The PDK used here is IHP SG13G2 with a modified .lib file: the timing, capacitance and power values were changed, while the .lef, .gds and wire RC files are unchanged. All results below are for the modified .lib, and differ from what the original PDK gives.

==> src/rtl/fetch_buffer.sv <==
// fetch_buffer: dual-issue decoupling FIFO between instruction fetch and decode.
// Optional same-cycle empty-buffer bypass is enabled by defining FB_BYPASS_EN.
module fetch_buffer #(
  parameter int unsigned DEPTH    = 8,
  parameter int unsigned PTR_W    = $clog2(DEPTH),
  parameter logic [31:0] NOP_INST = 32'h0340_0000
) (
  input  logic             clk,
  input  logic             rstn,
  input  logic             flush,
  input  logic             if_readygo,
  output logic             fb_allowin,
  input  logic [1:0]       if_mask,
  input  logic [31:0]      if_pc0,
  input  logic [31:0]      if_pc1,
  input  logic [31:0]      if_inst0,
  input  logic [31:0]      if_inst1,
  input  logic [6:0]       if_excp_code,
  input  logic             if_excp_valid,
  input  logic [31:0]      if_badv,
  input  logic [1:0]       if_pred_taken,
  input  logic [31:0]      if_pred_npc,
  output logic             fb_readygo,
  input  logic             id_allowin,
  output logic [1:0]       fb_mask,
  output logic [31:0]      fb_pc0,
  output logic [31:0]      fb_pc1,
  output logic [31:0]      fb_inst0,
  output logic [31:0]      fb_inst1,
  output logic [1:0]       fb_excp_flag,
  output logic [6:0]       fb_exception,
  output logic [31:0]      fb_badv,
  output logic             fb_pc_taken,
  output logic [31:0]      fb_pc_next,
  output logic [PTR_W:0]   fb_count
);

  localparam int unsigned CNT_W = PTR_W + 1;

  typedef struct packed {
    logic [31:0] pc;
    logic [31:0] inst;
    logic        excp_valid;
    logic [6:0]  excp_code;
    logic [31:0] badv;
    logic        pred_taken;
    logic [31:0] pred_npc;
  } entry_t;

  entry_t           mem_q [DEPTH];
  logic [PTR_W-1:0] head_q, head_d, tail_q, tail_d;
  logic [CNT_W-1:0] count_q, count_d;
  logic [PTR_W-1:0] head_p1, tail_p1;

  entry_t           in0, in1, bun0, bun1, c0, c1, wd0, wd1;
  logic [1:0]       n_in, n_push, n_pop;
  logic [CNT_W-1:0] avail;
  logic             mask0, mask1, push, pop, we0, we1;

`ifdef FB_BYPASS_EN
  logic             bypass;
  logic [1:0]       n_wr;
  assign bypass = (count_q == '0) && if_readygo && !flush;
`endif

  assign head_p1    = head_q + PTR_W'(1);
  assign tail_p1    = tail_q + PTR_W'(1);
  assign fb_allowin = (count_q <= CNT_W'(DEPTH - 2));
  assign fb_count   = count_q;

  // Incoming slots; exception and badv attach to the lowest valid slot only.
  always_comb begin
    in0 = '0;
    in1 = '0;
    in0.pc         = if_pc0;
    in0.inst       = if_inst0;
    in0.excp_valid = if_excp_valid & if_mask[0];
    in0.pred_taken = if_pred_taken[0];
    in1.pc         = if_pc1;
    in1.inst       = if_inst1;
    in1.excp_valid = if_excp_valid & ~if_mask[0];
    in1.pred_taken = if_pred_taken[1];
    if (in0.excp_valid) begin
      in0.excp_code = if_excp_code;
      in0.badv      = if_badv;
    end
    if (in1.excp_valid) begin
      in1.excp_code = if_excp_code;
      in1.badv      = if_badv;
    end
    if (in0.pred_taken) in0.pred_npc = if_pred_npc;
    if (in1.pred_taken) in1.pred_npc = if_pred_npc;

    bun0 = in0;
    bun1 = in1;
    case (if_mask)
      2'b11:   n_in = 2'd2;
      2'b01:   n_in = 2'd1;
      2'b10: begin
        bun0 = in1;
        n_in = 2'd1;
      end
      default: n_in = 2'd0;
    endcase
  end

  // Output pair selection and slot-pairing rules.
  always_comb begin
    c0    = mem_q[head_q];
    c1    = mem_q[head_p1];
    avail = count_q;
`ifdef FB_BYPASS_EN
    if (bypass) begin
      c0    = bun0;
      c1    = bun1;
      avail = CNT_W'(n_in);
    end
`endif
    mask0 = (avail != '0);
    mask1 = (avail >= CNT_W'(2)) && !c0.pred_taken && !c0.excp_valid && !c1.excp_valid;

    fb_mask      = {mask1, mask0};
    fb_readygo   = mask0;
    fb_pc0       = mask0 ? c0.pc : '0;
    fb_inst0     = mask0 ? c0.inst : NOP_INST;
    fb_pc1       = mask1 ? c1.pc : '0;
    fb_inst1     = mask1 ? c1.inst : NOP_INST;
    fb_excp_flag = {mask1 & c1.excp_valid, mask0 & c0.excp_valid};

    fb_exception = '0;
    fb_badv      = '0;
    if (fb_excp_flag[0]) begin
      fb_exception = c0.excp_code;
      fb_badv      = c0.badv;
    end else if (fb_excp_flag[1]) begin
      fb_exception = c1.excp_code;
      fb_badv      = c1.badv;
    end

    fb_pc_taken = 1'b0;
    fb_pc_next  = '0;
    if (mask1) begin
      fb_pc_taken = c1.pred_taken;
      fb_pc_next  = c1.pred_npc;
    end else if (mask0) begin
      fb_pc_taken = c0.pred_taken;
      fb_pc_next  = c0.pred_npc;
    end
  end

  // Pointer/count update and storage write ports.
  always_comb begin
    push    = if_readygo & fb_allowin & ~flush;
    pop     = fb_readygo & id_allowin & ~flush;
    n_push  = push ? n_in : 2'd0;
    n_pop   = pop ? ({1'b0, mask0} + {1'b0, mask1}) : 2'd0;
    we0     = push & (n_in != 2'd0);
    we1     = push & (n_in == 2'd2);
    wd0     = bun0;
    wd1     = bun1;
    head_d  = head_q + PTR_W'(n_pop);
    tail_d  = tail_q + PTR_W'(n_push);
    count_d = count_q + CNT_W'(n_push) - CNT_W'(n_pop);
`ifdef FB_BYPASS_EN
    n_wr = 2'd0;
    // Slots consumed straight from fetch never touch storage.
    if (bypass) begin
      n_wr    = n_push - n_pop;
      we0     = (n_wr != 2'd0);
      we1     = (n_wr == 2'd2);
      wd0     = (n_pop == 2'd1) ? bun1 : bun0;
      head_d  = head_q;
      tail_d  = tail_q + PTR_W'(n_wr);
      count_d = CNT_W'(n_wr);
    end
`endif
    if (flush) begin
      head_d  = '0;
      tail_d  = '0;
      count_d = '0;
    end
  end

  always_ff @(posedge clk or negedge rstn) begin
    if (!rstn) begin
      head_q  <= '0;
      tail_q  <= '0;
      count_q <= '0;
    end else begin
      head_q  <= head_d;
      tail_q  <= tail_d;
      count_q <= count_d;
    end
  end

  always_ff @(posedge clk) begin
    if (we0) mem_q[tail_q] <= wd0;
    if (we1) mem_q[tail_p1] <= wd1;
  end

endmodule

==> config.mk <==
export PLATFORM = ihp-sg13g2
export DESIGN_NAME = fetch_buffer
export DESIGN_NICKNAME = d
export VERILOG_FILES = /design/src/rtl/fetch_buffer.sv
export SDC_FILE = /design/constraint.sdc
export NUM_CORES = 2
export LEC_CHECK = 0
export ABC_AREA = 1
export BUFFER_PORTS_ARGS = -buffer_cell sg13g2_buf_2
export CAP_MARGIN = 20
export CELL_PAD_IN_SITES_DETAIL_PLACEMENT = 2
export CELL_PAD_IN_SITES_GLOBAL_PLACEMENT = 2
export CORE_MARGIN = 22
export CORE_UTILIZATION = 40
export CTS_CLUSTER_SIZE = 5
export DETAILED_ROUTE_END_ITERATION = 10
export GPL_ROUTABILITY_DRIVEN = 1
export HOLD_SLACK_MARGIN = 0.05
export LIB_FILES = /design/modified/sg13g2_stdcell_typ_1p20V_25C.lib
export PLACE_DENSITY = 0.86
export SETUP_SLACK_MARGIN = 0.05
export SLEW_MARGIN = 20
export SYNTH_ARGS = -nofsm -noshare
export SYNTH_HDL_FRONTEND = slang
export SYNTH_SLANG_ARGS = --single-unit
==> constraint.sdc <==
create_clock -name clk -period 1.6 [get_ports clk]
set_input_delay 0.32 -clock clk [delete_from_list [all_inputs] [get_ports clk]]
set_output_delay 0.32 -clock clk [all_outputs]
set_load 0.02 [all_outputs]
==> ihp-sg13g2_excerpts/config.mk <==
# Excerpt of ihp-sg13g2/config.mk
# The design's config.mk overrides what is set with ?=.
export DONT_USE_CELLS += \
sg13g2_lgcp_1 \
sg13g2_sighold \
sg13g2_slgcp_1 \
sg13g2_dfrbp_2
export IO_PLACER_V ?= Metal2
export IO_PLACER_H ?= Metal3
export CORE_MARGIN ?= 17.5
export PLACE_DENSITY ?= 0.65
export MIN_ROUTING_LAYER    ?= Metal2
export MAX_ROUTING_LAYER    ?= Metal5
==> ihp-sg13g2_excerpts/tech.lef <==
# Excerpt of ihp-sg13g2/lef/sg13g2_tech.lef
LAYER Metal1
  TYPE ROUTING ;
  DIRECTION HORIZONTAL ;
  PITCH 0.42 ;
  WIDTH 0.16 ;
END Metal1
LAYER Metal2
  TYPE ROUTING ;
  DIRECTION VERTICAL ;
  PITCH 0.48 ;
  WIDTH 0.20 ;
END Metal2
LAYER Metal3
  TYPE ROUTING ;
  DIRECTION HORIZONTAL ;
  PITCH 0.42 ;
  WIDTH 0.20 ;
END Metal3
LAYER Metal4
  TYPE ROUTING ;
  DIRECTION VERTICAL ;
  PITCH 0.48 ;
  WIDTH 0.20 ;
END Metal4
LAYER Metal5
  TYPE ROUTING ;
  DIRECTION HORIZONTAL ;
  PITCH 0.42 ;
  WIDTH 0.20 ;
END Metal5
# Excerpt of ihp-sg13g2/lef/sg13g2_stdcell.lef
SITE CoreSite
  CLASS CORE ;
  SIZE 0.48 BY 3.78 ;
END CoreSite
==> ihp-sg13g2_excerpts/setRC.tcl <==
# Excerpt of ihp-sg13g2/setRC.tcl
# kohm/um and pF/um, for estimates until the routed wires are extracted.
set_layer_rc -layer Metal2 -resistance 2.53519E-03 -capacitance 1.69121E-04
set_layer_rc -layer Metal3 -resistance 1.54329E-03 -capacitance 1.82832E-04
set_layer_rc -layer Metal4 -resistance 6.31424E-04 -capacitance 1.66454E-04
set_layer_rc -layer Metal5 -resistance 6.84051E-04 -capacitance 8.57431E-05
set_wire_rc -signal -resistance 2.07259E-03 -capacitance 1.73072E-04
set_wire_rc -clock -resistance 2.48603E-03 -capacitance 1.44812E-04
==> ihp-sg13g2_excerpts/modified/cells.lib <==
/* Modified .lib (not the original IHP SG13G2 values) */
/* An excerpt, not the whole library; the values are the modified ones that the flow read. Cells:
   for some kinds of gate, the type with the most instances after synthesis. It also covers part of
   the worst setup path after layout. Delay tables are given for some arcs of that path, cut to the
   rows and columns near its slews and loads. Of an arc's conditions, only those that set its delay
   on the path are kept. Further tables are examples, with their first few index points only.
   Everything else is left out. */
/* /design/modified/sg13g2_stdcell_typ_1p20V_25C.lib (modified) */
library (sg13g2_stdcell_typ_1p20V_25C) {
  delay_model : table_lookup;
  capacitive_load_unit (1,pf);
  leakage_power_unit : "1pW";
  time_unit : "1ns";
  voltage_unit : "1V";
  input_threshold_pct_fall : 50;
  input_threshold_pct_rise : 50;
  nom_voltage : 1.2;
  output_threshold_pct_fall : 50;
  output_threshold_pct_rise : 50;
  slew_lower_threshold_pct_fall : 20;
  slew_lower_threshold_pct_rise : 20;
  slew_upper_threshold_pct_fall : 80;
  slew_upper_threshold_pct_rise : 80;
  power_lut_template (POWER_7x7ds1) {
    variable_1 : input_transition_time;
    variable_2 : total_output_net_capacitance;
  }
  lu_table_template (TIMING_DELAY_7x7ds1) {
    variable_1 : input_net_transition;
    variable_2 : total_output_net_capacitance;
  }
  power_lut_template (passive_POWER_7x1ds1) {
    variable_1 : input_transition_time;
  }
  cell (sg13g2_a221oi_1) {
    area : 14.5152;
    pin (Y) {
      direction : "output";
      function : "!((A1*A2)+(B1*B2)+C1)";
      timing () {
        related_pin : "B2";
        timing_sense : negative_unate;
        timing_type : combinational;
        when : "(A1 * !A2 * B1 * !C1)";
        cell_rise (TIMING_DELAY_7x7ds1) {
          index_1 ("0.0186, 0.0966");
          index_2 ("0.001, 0.0234");
          values ( \
            "0.132023, 0.377487", \
            "0.167608, 0.415236" \
          );
        }
      }
    }
    pin (A1) {
      direction : "input";
      capacitance : 0.00290722;
    }
    pin (A2) {
      direction : "input";
      capacitance : 0.00294242;
    }
    pin (B1) {
      direction : "input";
      capacitance : 0.00286604;
    }
    pin (B2) {
      direction : "input";
      capacitance : 0.00296018;
    }
    pin (C1) {
      direction : "input";
      capacitance : 0.00279878;
    }
  }
  cell (sg13g2_a22oi_1) {
    area : 10.8486;
    cell_leakage_power : 112.481;
    pin (Y) {
      direction : "output";
      function : "!((A1*A2)+(B1*B2))";
    }
    pin (A1) {
      direction : "input";
      capacitance : 0.00304154;
    }
    pin (A2) {
      direction : "input";
      capacitance : 0.00303378;
    }
    pin (B1) {
      direction : "input";
      capacitance : 0.00297711;
    }
    pin (B2) {
      direction : "input";
      capacitance : 0.00295508;
    }
  }
  cell (sg13g2_and3_1) {
    area : 12.7008;
    cell_leakage_power : 108.53;
    pin (X) {
      direction : "output";
      function : "(A*B*C)";
      timing () {
        related_pin : "A";
        timing_sense : positive_unate;
        timing_type : combinational;
        cell_rise (TIMING_DELAY_7x7ds1) {
          index_1 ("0.0186, 0.0966, 0.174");
          index_2 ("0.001, 0.0234, 0.039");
          values ( \
            "0.0629303, 0.115856, 0.14663", \
            "0.08519, 0.138473, 0.169448", \
            "0.101394, 0.155751, 0.186742" \
          );
        }
      }
    }
    pin (A) {
      direction : "input";
      capacitance : 0.00200322;
    }
    pin (B) {
      direction : "input";
      capacitance : 0.00198638;
    }
    pin (C) {
      direction : "input";
      capacitance : 0.00199276;
    }
  }
  cell (sg13g2_buf_1) {
    area : 7.2576;
    cell_leakage_power : 127.968;
    pin (X) {
      direction : "output";
      function : "A";
    }
    pin (A) {
      direction : "input";
      capacitance : 0.00235393;
    }
  }
  cell (sg13g2_buf_8) {
    area : 23.5872;
    pin (X) {
      direction : "output";
      function : "A";
      timing () {
        related_pin : "A";
        timing_sense : positive_unate;
        timing_type : combinational;
        cell_fall (TIMING_DELAY_7x7ds1) {
          index_1 ("0.0186, 0.0966, 0.174");
          index_2 ("0.001, 0.1872");
          values ( \
            "0.0472806, 0.096438", \
            "0.0751485, 0.125213", \
            "0.0937028, 0.145391" \
          );
        }
      }
    }
    pin (A) {
      direction : "input";
      capacitance : 0.00890841;
    }
  }
  cell (sg13g2_dfrbpq_1) {
    area : 48.9888;
    cell_leakage_power : 367.572;
    pin (Q) {
      direction : "output";
      function : "IQ";
    }
    pin (CLK) {
      direction : "input";
      capacitance : 0.00216035;
      internal_power () {
        rise_power (passive_POWER_7x1ds1) {
          index_1 ("0.0186, 0.0966");
          values ( \
            "0.0162388, 0.0156709" \
          );
        }
      }
    }
    pin (D) {
      direction : "input";
      capacitance : 0.0011073;
    }
    pin (RESET_B) {
      direction : "input";
      capacitance : 0.00396759;
    }
    ff (IQ,IQN) {
      clear : "RESET_B'";
      clocked_on : "CLK";
      next_state : "D";
    }
  }
  cell (sg13g2_dfrbpq_2) {
    area : 50.8032;
    pin (Q) {
      direction : "output";
      function : "IQ";
      timing () {
        related_pin : "CLK";
        timing_sense : non_unate;
        timing_type : rising_edge;
        cell_fall (TIMING_DELAY_7x7ds1) {
          index_1 ("0.0186, 0.0966");
          index_2 ("0.001, 0.0468");
          values ( \
            "0.116757, 0.160418", \
            "0.143061, 0.186672" \
          );
        }
      }
    }
    pin (CLK) {
      direction : "input";
      capacitance : 0.00216767;
    }
    pin (D) {
      direction : "input";
      capacitance : 0.00111016;
    }
    pin (RESET_B) {
      direction : "input";
      capacitance : 0.00400196;
    }
    ff (IQ,IQN) {
      clear : "RESET_B'";
      clocked_on : "CLK";
      next_state : "D";
    }
  }
  cell (sg13g2_inv_1) {
    area : 5.4432;
    cell_leakage_power : 61.1131;
    pin (Y) {
      direction : "output";
      function : "!(A)";
    }
    pin (A) {
      direction : "input";
      capacitance : 0.0028101;
    }
  }
  cell (sg13g2_inv_2) {
    area : 7.2576;
    pin (Y) {
      direction : "output";
      function : "!(A)";
      timing () {
        related_pin : "A";
        timing_sense : negative_unate;
        timing_type : combinational;
        cell_rise (TIMING_DELAY_7x7ds1) {
          index_1 ("0.0186, 0.0966, 0.174");
          index_2 ("0.001, 0.0468, 0.078");
          values ( \
            "0.0184183, 0.0868312, 0.131375", \
            "0.0346734, 0.130517, 0.176848", \
            "0.0425663, 0.164908, 0.216799" \
          );
        }
      }
    }
    pin (A) {
      direction : "input";
      capacitance : 0.00556138;
    }
  }
  cell (sg13g2_nand2_1) {
    area : 7.2576;
    cell_leakage_power : 112.931;
    pin (Y) {
      direction : "output";
      function : "!(A*B)";
      timing () {
        related_pin : "A";
        timing_sense : negative_unate;
        timing_type : combinational;
        cell_rise (TIMING_DELAY_7x7ds1) {
          index_1 ("0.0186, 0.0966");
          index_2 ("0.001, 0.0234, 0.039");
          values ( \
            "0.0204462, 0.0781743, 0.117086", \
            "0.039335, 0.116562, 0.156862" \
          );
        }
      }
      internal_power () {
        related_pin : "B";
        rise_power (POWER_7x7ds1) {
          index_1 ("0.0186, 0.0966");
          index_2 ("0.001, 0.0234");
          values ( \
            "0.00163043, 0.00175375", \
            "0.00150292, 0.00163996" \
          );
        }
      }
    }
    pin (A) {
      direction : "input";
      capacitance : 0.00219331;
    }
    pin (B) {
      direction : "input";
      capacitance : 0.00226337;
    }
  }
  cell (sg13g2_nor2_1) {
    area : 7.2576;
    cell_leakage_power : 79.6066;
    pin (Y) {
      direction : "output";
      function : "!(A+B)";
      internal_power () {
        related_pin : "B";
        rise_power (POWER_7x7ds1) {
          index_1 ("0.0186, 0.0966");
          index_2 ("0.001, 0.0234");
          values ( \
            "0.00186792, 0.00221729", \
            "0.00179816, 0.00200548" \
          );
        }
      }
    }
    pin (A) {
      direction : "input";
      capacitance : 0.00240214;
    }
    pin (B) {
      direction : "input";
      capacitance : 0.00230606;
    }
  }
  cell (sg13g2_nor2_2) {
    area : 10.8864;
    pin (Y) {
      direction : "output";
      function : "!(A+B)";
      timing () {
        related_pin : "A";
        timing_sense : negative_unate;
        timing_type : combinational;
        cell_fall (TIMING_DELAY_7x7ds1) {
          index_1 ("0.0186, 0.0966");
          index_2 ("0.001, 0.0234, 0.039");
          values ( \
            "0.0163149, 0.0350637, 0.0471897", \
            "0.033734, 0.0634565, 0.0784461" \
          );
        }
      }
    }
    pin (A) {
      direction : "input";
      capacitance : 0.00458462;
    }
    pin (B) {
      direction : "input";
      capacitance : 0.00442741;
    }
  }
  cell (sg13g2_o21ai_1) {
    area : 9.072;
    cell_leakage_power : 155.767;
    pin (Y) {
      direction : "output";
      function : "!((A1+A2)*B1)";
      timing () {
        related_pin : "A1";
        timing_sense : negative_unate;
        timing_type : combinational;
        cell_rise (TIMING_DELAY_7x7ds1) {
          index_1 ("0.0186, 0.0966");
          index_2 ("0.001, 0.0234, 0.039");
          values ( \
            "0.0621626, 0.207973, 0.307815", \
            "0.0886739, 0.23811, 0.338215" \
          );
        }
      }
    }
    pin (A1) {
      direction : "input";
      capacitance : 0.00320297;
    }
    pin (A2) {
      direction : "input";
      capacitance : 0.00317357;
    }
    pin (B1) {
      direction : "input";
      capacitance : 0.00304915;
    }
  }
  cell (sg13g2_tiehi) {
    area : 7.2576;
    cell_leakage_power : 55.1628;
    pin (L_HI) {
      direction : "output";
      function : "1";
    }
  }
  cell (sg13g2_xnor2_1) {
    area : 14.5152;
    cell_leakage_power : 268.778;
    pin (Y) {
      direction : "output";
      function : "!(A^B)";
      timing () {
        related_pin : "A";
        timing_sense : non_unate;
        timing_type : combinational;
        cell_rise (TIMING_DELAY_7x7ds1) {
          index_1 ("0.0186, 0.0966, 0.174");
          index_2 ("0.001, 0.0234, 0.039");
          values ( \
            "0.0462367, 0.158453, 0.234895", \
            "0.0696471, 0.185796, 0.262547", \
            "0.0841901, 0.209412, 0.286827" \
          );
        }
      }
    }
    pin (A) {
      direction : "input";
      capacitance : 0.00393525;
    }
    pin (B) {
      direction : "input";
      capacitance : 0.00356182;
    }
  }
}
# results with the modified .lib
* Use of the excerpt's cells after synthesis *
cells by type
  cell type         count  total area (µm²)
  dfrbpq_1          1,106  54,181.6
  nor2_1            956    6,938.3
  nand2_1           938    6,807.6
  inv_1             658    3,581.6
  o21ai_1           634    5,751.6
  a22oi_1           575    6,237.9
  buf_1             471    3,418.3
  a221oi_1          425    6,169.0
  and3_1            71     901.8
  inv_2             6      43.5
  buf_8             5      117.9
  nor2_2            5      54.4
  xnor2_1           2      29.0
  tiehi             1      7.3
  other types (18)  1,561  14,974.2
  total             7,414  109,214.2

* Cell delays on the worst setup path of the routed design *
Extracted parasitics: loads include the wires, and delays are computed at the effective capacitance, not at the whole load.

start of the path
  path kind = register to output
  launch clock arrival = 0.3363 ns

arcs
  cell type  pins      edges         input wire delay (ns)  slew at the input (ns)  load capacitance (pF)  cell delay (ns)  output arrival (ns)
  dfrbpq_2   CLK -> Q  rise -> fall  0.0000                 0.0163                  0.0401                 0.1529           0.4892
  inv_2      A -> Y    fall -> rise  0.0006                 0.0520                  0.0200                 0.0584           0.5482
  nor2_2     A -> Y    rise -> fall  0.0004                 0.0535                  0.0100                 0.0336           0.5823
  buf_8      A -> X    fall -> fall  0.0001                 0.0221                  0.0549                 0.0616           0.6440
  buf_8      A -> X    fall -> fall  0.0031                 0.0269                  0.0376                 0.0595           0.7066
  buf_8      A -> X    fall -> fall  0.0012                 0.0218                  0.1099                 0.0740           0.7818
  buf_16     A -> X    fall -> fall  0.0044                 0.0439                  0.0411                 0.0616           0.8478
  buf_8      A -> X    fall -> fall  0.0013                 0.0182                  0.0517                 0.0599           0.9090
  a221oi_1   B2 -> Y   fall -> rise  0.0013                 0.0254                  0.0159                 0.2988           1.2090
  a22oi_1    B1 -> Y   rise -> fall  0.0003                 0.3150                  0.0132                 0.2226           1.4320
  a21o_1     A1 -> X   fall -> fall  0.0003                 0.1662                  0.0194                 0.2385           1.6708
  buf_2      A -> X    fall -> fall  0.0006                 0.0947                  0.0230                 0.0948           1.7661

at the end point
  data arrival time = 1.7664 ns
  data required time = 1.2800 ns
  setup slack = -0.4864 ns

# results with the modified .lib
==> flow_metrics.tcl <==
set metrics [dict create \
    synth_ff_type "dfrbpq_1" \
    power.switching_mw 34.9 \
    cts_tree "built" \
    p_comb_share_pct 26.4 \
    switching_share_pct 22.2 \
    grt_max_degree 17 \
    syn_inst 7414 \
    synth_simple_gate_area_share_pct 20.2 \
    drtPass1Iterations 6 \
    cp-start-kind "register" \
    clk_pin_slew_ns 0.02 \
    min_path_type "in2reg" \
    cts_buffer_depth 4 \
    grt_util_all_layers_pct 20.1 \
    synth_compound_area_share_pct 21.0 \
    synth_mux_area_share_pct 0 \
    core_area_mm2 0.272 \
    dr_total_vias 80141 \
    overflow 0 \
    final_cell_mix "dfrbpq_1, tiehi, nor2_1" \
    numCtsBuffers 271 \
    status "complete, but fails checks" \
    yosysWarnings 1 \
    max_cap_viol_count 0 \
    antenna_found_initial 3 \
    crit_path_max_fanout 8 \
    yosysUniqueCellTypes 32 \
    final_antenna_net_count 0 \
    cp_cell_sequence "inv_2 -> nor2_2 -> buf_8 -> buf_8 -> buf_8 -> buf_16 -> buf_8 -> a221oi_1 -> a22oi_1 -> a21o_1 -> buf_2" \
    crit_type "reg2out" \
    grt_setup_unrepaired "yes" \
    io_pins 419 \
    via_per_inst 7.92 \
    critPathMostFrequentCell "buf_8" \
    p_clk_share_pct 31.1 \
    hold_viol_final 0 \
    ys_ff_latch 1106 \
    drc 0 \
    worstMarginPinSlew_ns 0.651 \
    setup_slack_ns -0.486 \
    portBuffers 417 \
    dieArea_mm2 0.321 \
    slew_viol_final 0 \
    die_h_um 567 \
    end_kind "primary output" \
    start_util_pct 40.1 \
    place_congestion 0.518 \
    powerDensity_mw_per_mm2 1020 \
    fmax_ghz 0.479 \
    max-vdd-ir-drop_mv 58.2 \
    finalSetupViolations 766 \
    violations "max-fanout violations, negative setup slack" \
    htree_levels 5 \
    synthXorXnorAreaFrac_pct 0.0266 \
    drv_fanout 1 \
    fin_skew_ns 0.0230 \
    cp.arrival_ns 1.77 \
    post-route-util_pct 56.6 \
    drt_wl_total_um 575000 \
    power.internal_mw 123 \
    syn_area_per_cell_um2 14.7 \
    nWellTaps 0 \
    hpwl_um 308000 \
    grt_pass1_vias 74156 \
    row_count 138 \
    clock-sinks 1106 \
    clkLatencyLatePin_ns 0.34 \
    wire_per_inst_um 56.8 \
    area_growth_pct 41.0 \
    synthesis.area_mm2 0.109 \
    layout_commonest_cell "dfrbpq_1" \
    finalCritPeriodShare_pct 130 \
    cp_num_buf_inv 7 \
    seqPwrFrac_pct 42.5 \
    nNetsFinal 10323 \
    required_ns 1.28 \
    crit_family "compound AO/OA/AOI/OAI gates" \
    relSlewSlack_pct 74.0 \
    clock-root-buffer "buf_16" \
    layout_min_cycle_time_ns 2.09 \
    synth_comb_area_leader "compound AO/OA/AOI/OAI gates" \
    drt_iter0_drc 10079 \
    leakage_nw 8290 \
    grt_pass1_wl_um 721000 \
    die_w_um 567 \
    slowest_stage "a221oi_1" \
    slowest_delay_ns 0.30 \
    layout-drive-gt1-share_pct 18.5 \
    synth_seq_area_share_pct 49.6 \
    tns_ns -118.57 \
]
-- per-layer routing --
layer / part of all wire, % / vias to the layer above / wire length (µm) / global-route usage, %
Metal1: - / 30931 / - / -
Metal2: 47 / 41342 / 272000 / 50.7
Metal3: 38 / 7645 / 216000 / 27.8
Metal4: 15 / 223 / 84100 / 4.34
Metal5: 0.36 / - / 2100 / 0.154
-- through the flow --
step,cells,hold WS [ns],total power [mW],worst slack [ns],area (µm²)
floorplan,8509,0.192,76.1,0.187,117000
global placement,9596,0.199,88.7,-0.116,128000
detailed placement,9603,0.204,89.8,-0.375,128000
CTS,10017,0.0582,149,-0.436,151000
global route,10117,0.0691,159,-0.692,154000
finish,10118,0.194,158,-0.486,154000
-- power by group through the flow --
stage	Sequential (mW)	Clock, mW	Combinational [mW]
CTS	66.1	47.4	35.6
floorplan	64.8	0	11.3
detailed placement	66.2	0	23.6
global placement	65.9	0	22.8
finish	67.0	49.0	41.6
global route	67.1	49.6	42.8
-- tightest hold or removal path, delay by kind of cell --
family / cells / cell delay (ns)
compound gates: 1 / 0.06
buf+inv: 1 / 0.06
simple gates: 1 / 0.06
-- kinds of logic (layout without fill, tap and decap cells) --
logic type	count (synthesis)	count (layout)
XOR/XNOR	2	2
other	2	1099
AND/OR/NAND/NOR	2728	2728
flip-flops	1106	1106
AO/OA/AOI/OAI	2143	2143
buffers and inverters	1433	3040
-- Yosys cell counts (all sizes together), types with 35 or more instances --
library cell / instances / area share [%]
a22oi: 575 / 5.7
and3: 71 / 0.83
nor2: 961 / 6.4
nand2: 944 / 6.3
inv: 666 / 3.3
a221oi: 425 / 5.6
nand3: 140 / 1.2
buf: 767 / 5.9
nor3: 399 / 3.3
a21oi: 474 / 3.9
and4: 56 / 0.74
nor2b: 97 / 0.82
dfrbpq: 1106 / 50
a21o: 35 / 0.41
o21ai: 634 / 5.3
-- area by class of cell --
| class | instances | area (µm²) |
|---|---|---|
| multi-input combinational | 4873 | 46000 |
| sequential | 1106 | 54200 |
| tie | 1097 | 7960 |
| clock buffer | 274 | 12400 |
| antenna | 2 | 10.9 |
| clock inverter | 1 | 7.26 |
| inverter | 666 | 3750 |
| timing repair buffer | 2099 | 29800 |
| fill | 16144 | 118000 |
-- state kept, by name, indices dropped and copies added, names as in the netlist --
register and cells:
mem_q 1096, fb_count 4, tail_q 3, head_q 3
-- path summary, 6_finish.rpt --
kind | start | endpoint | slack, ns | depth (start not counted)
hold reg to reg | mem_q[6][47] | mem_q[6][47] | 0.22 | 2
setup reg to reg | fb_count[0] | mem_q[7][61] | -0.34 | 13
min in group asynchronous | rstn | fb_count[3] | 0.42 | 2
max in group asynchronous | rstn | tail_q[2] | 0.95 | 3
setup / recovery | head_q[1] | fb_pc_next[20] | -0.49 | 11
hold / removal | if_badv[18] | mem_q[3][51] | 0.19 | 3
-- timing repair --
action | CTS | global route
pin swaps | 297 | 176
resized for setup | 1055 | 265
setup buffers | 113 | 115
endpoints found under the setup margin | 527 | 1175
endpoints found under the hold margin | 73 | 4
hold buffers | 29 | 4
Note: power is estimated with default switching activity, not from simulation.
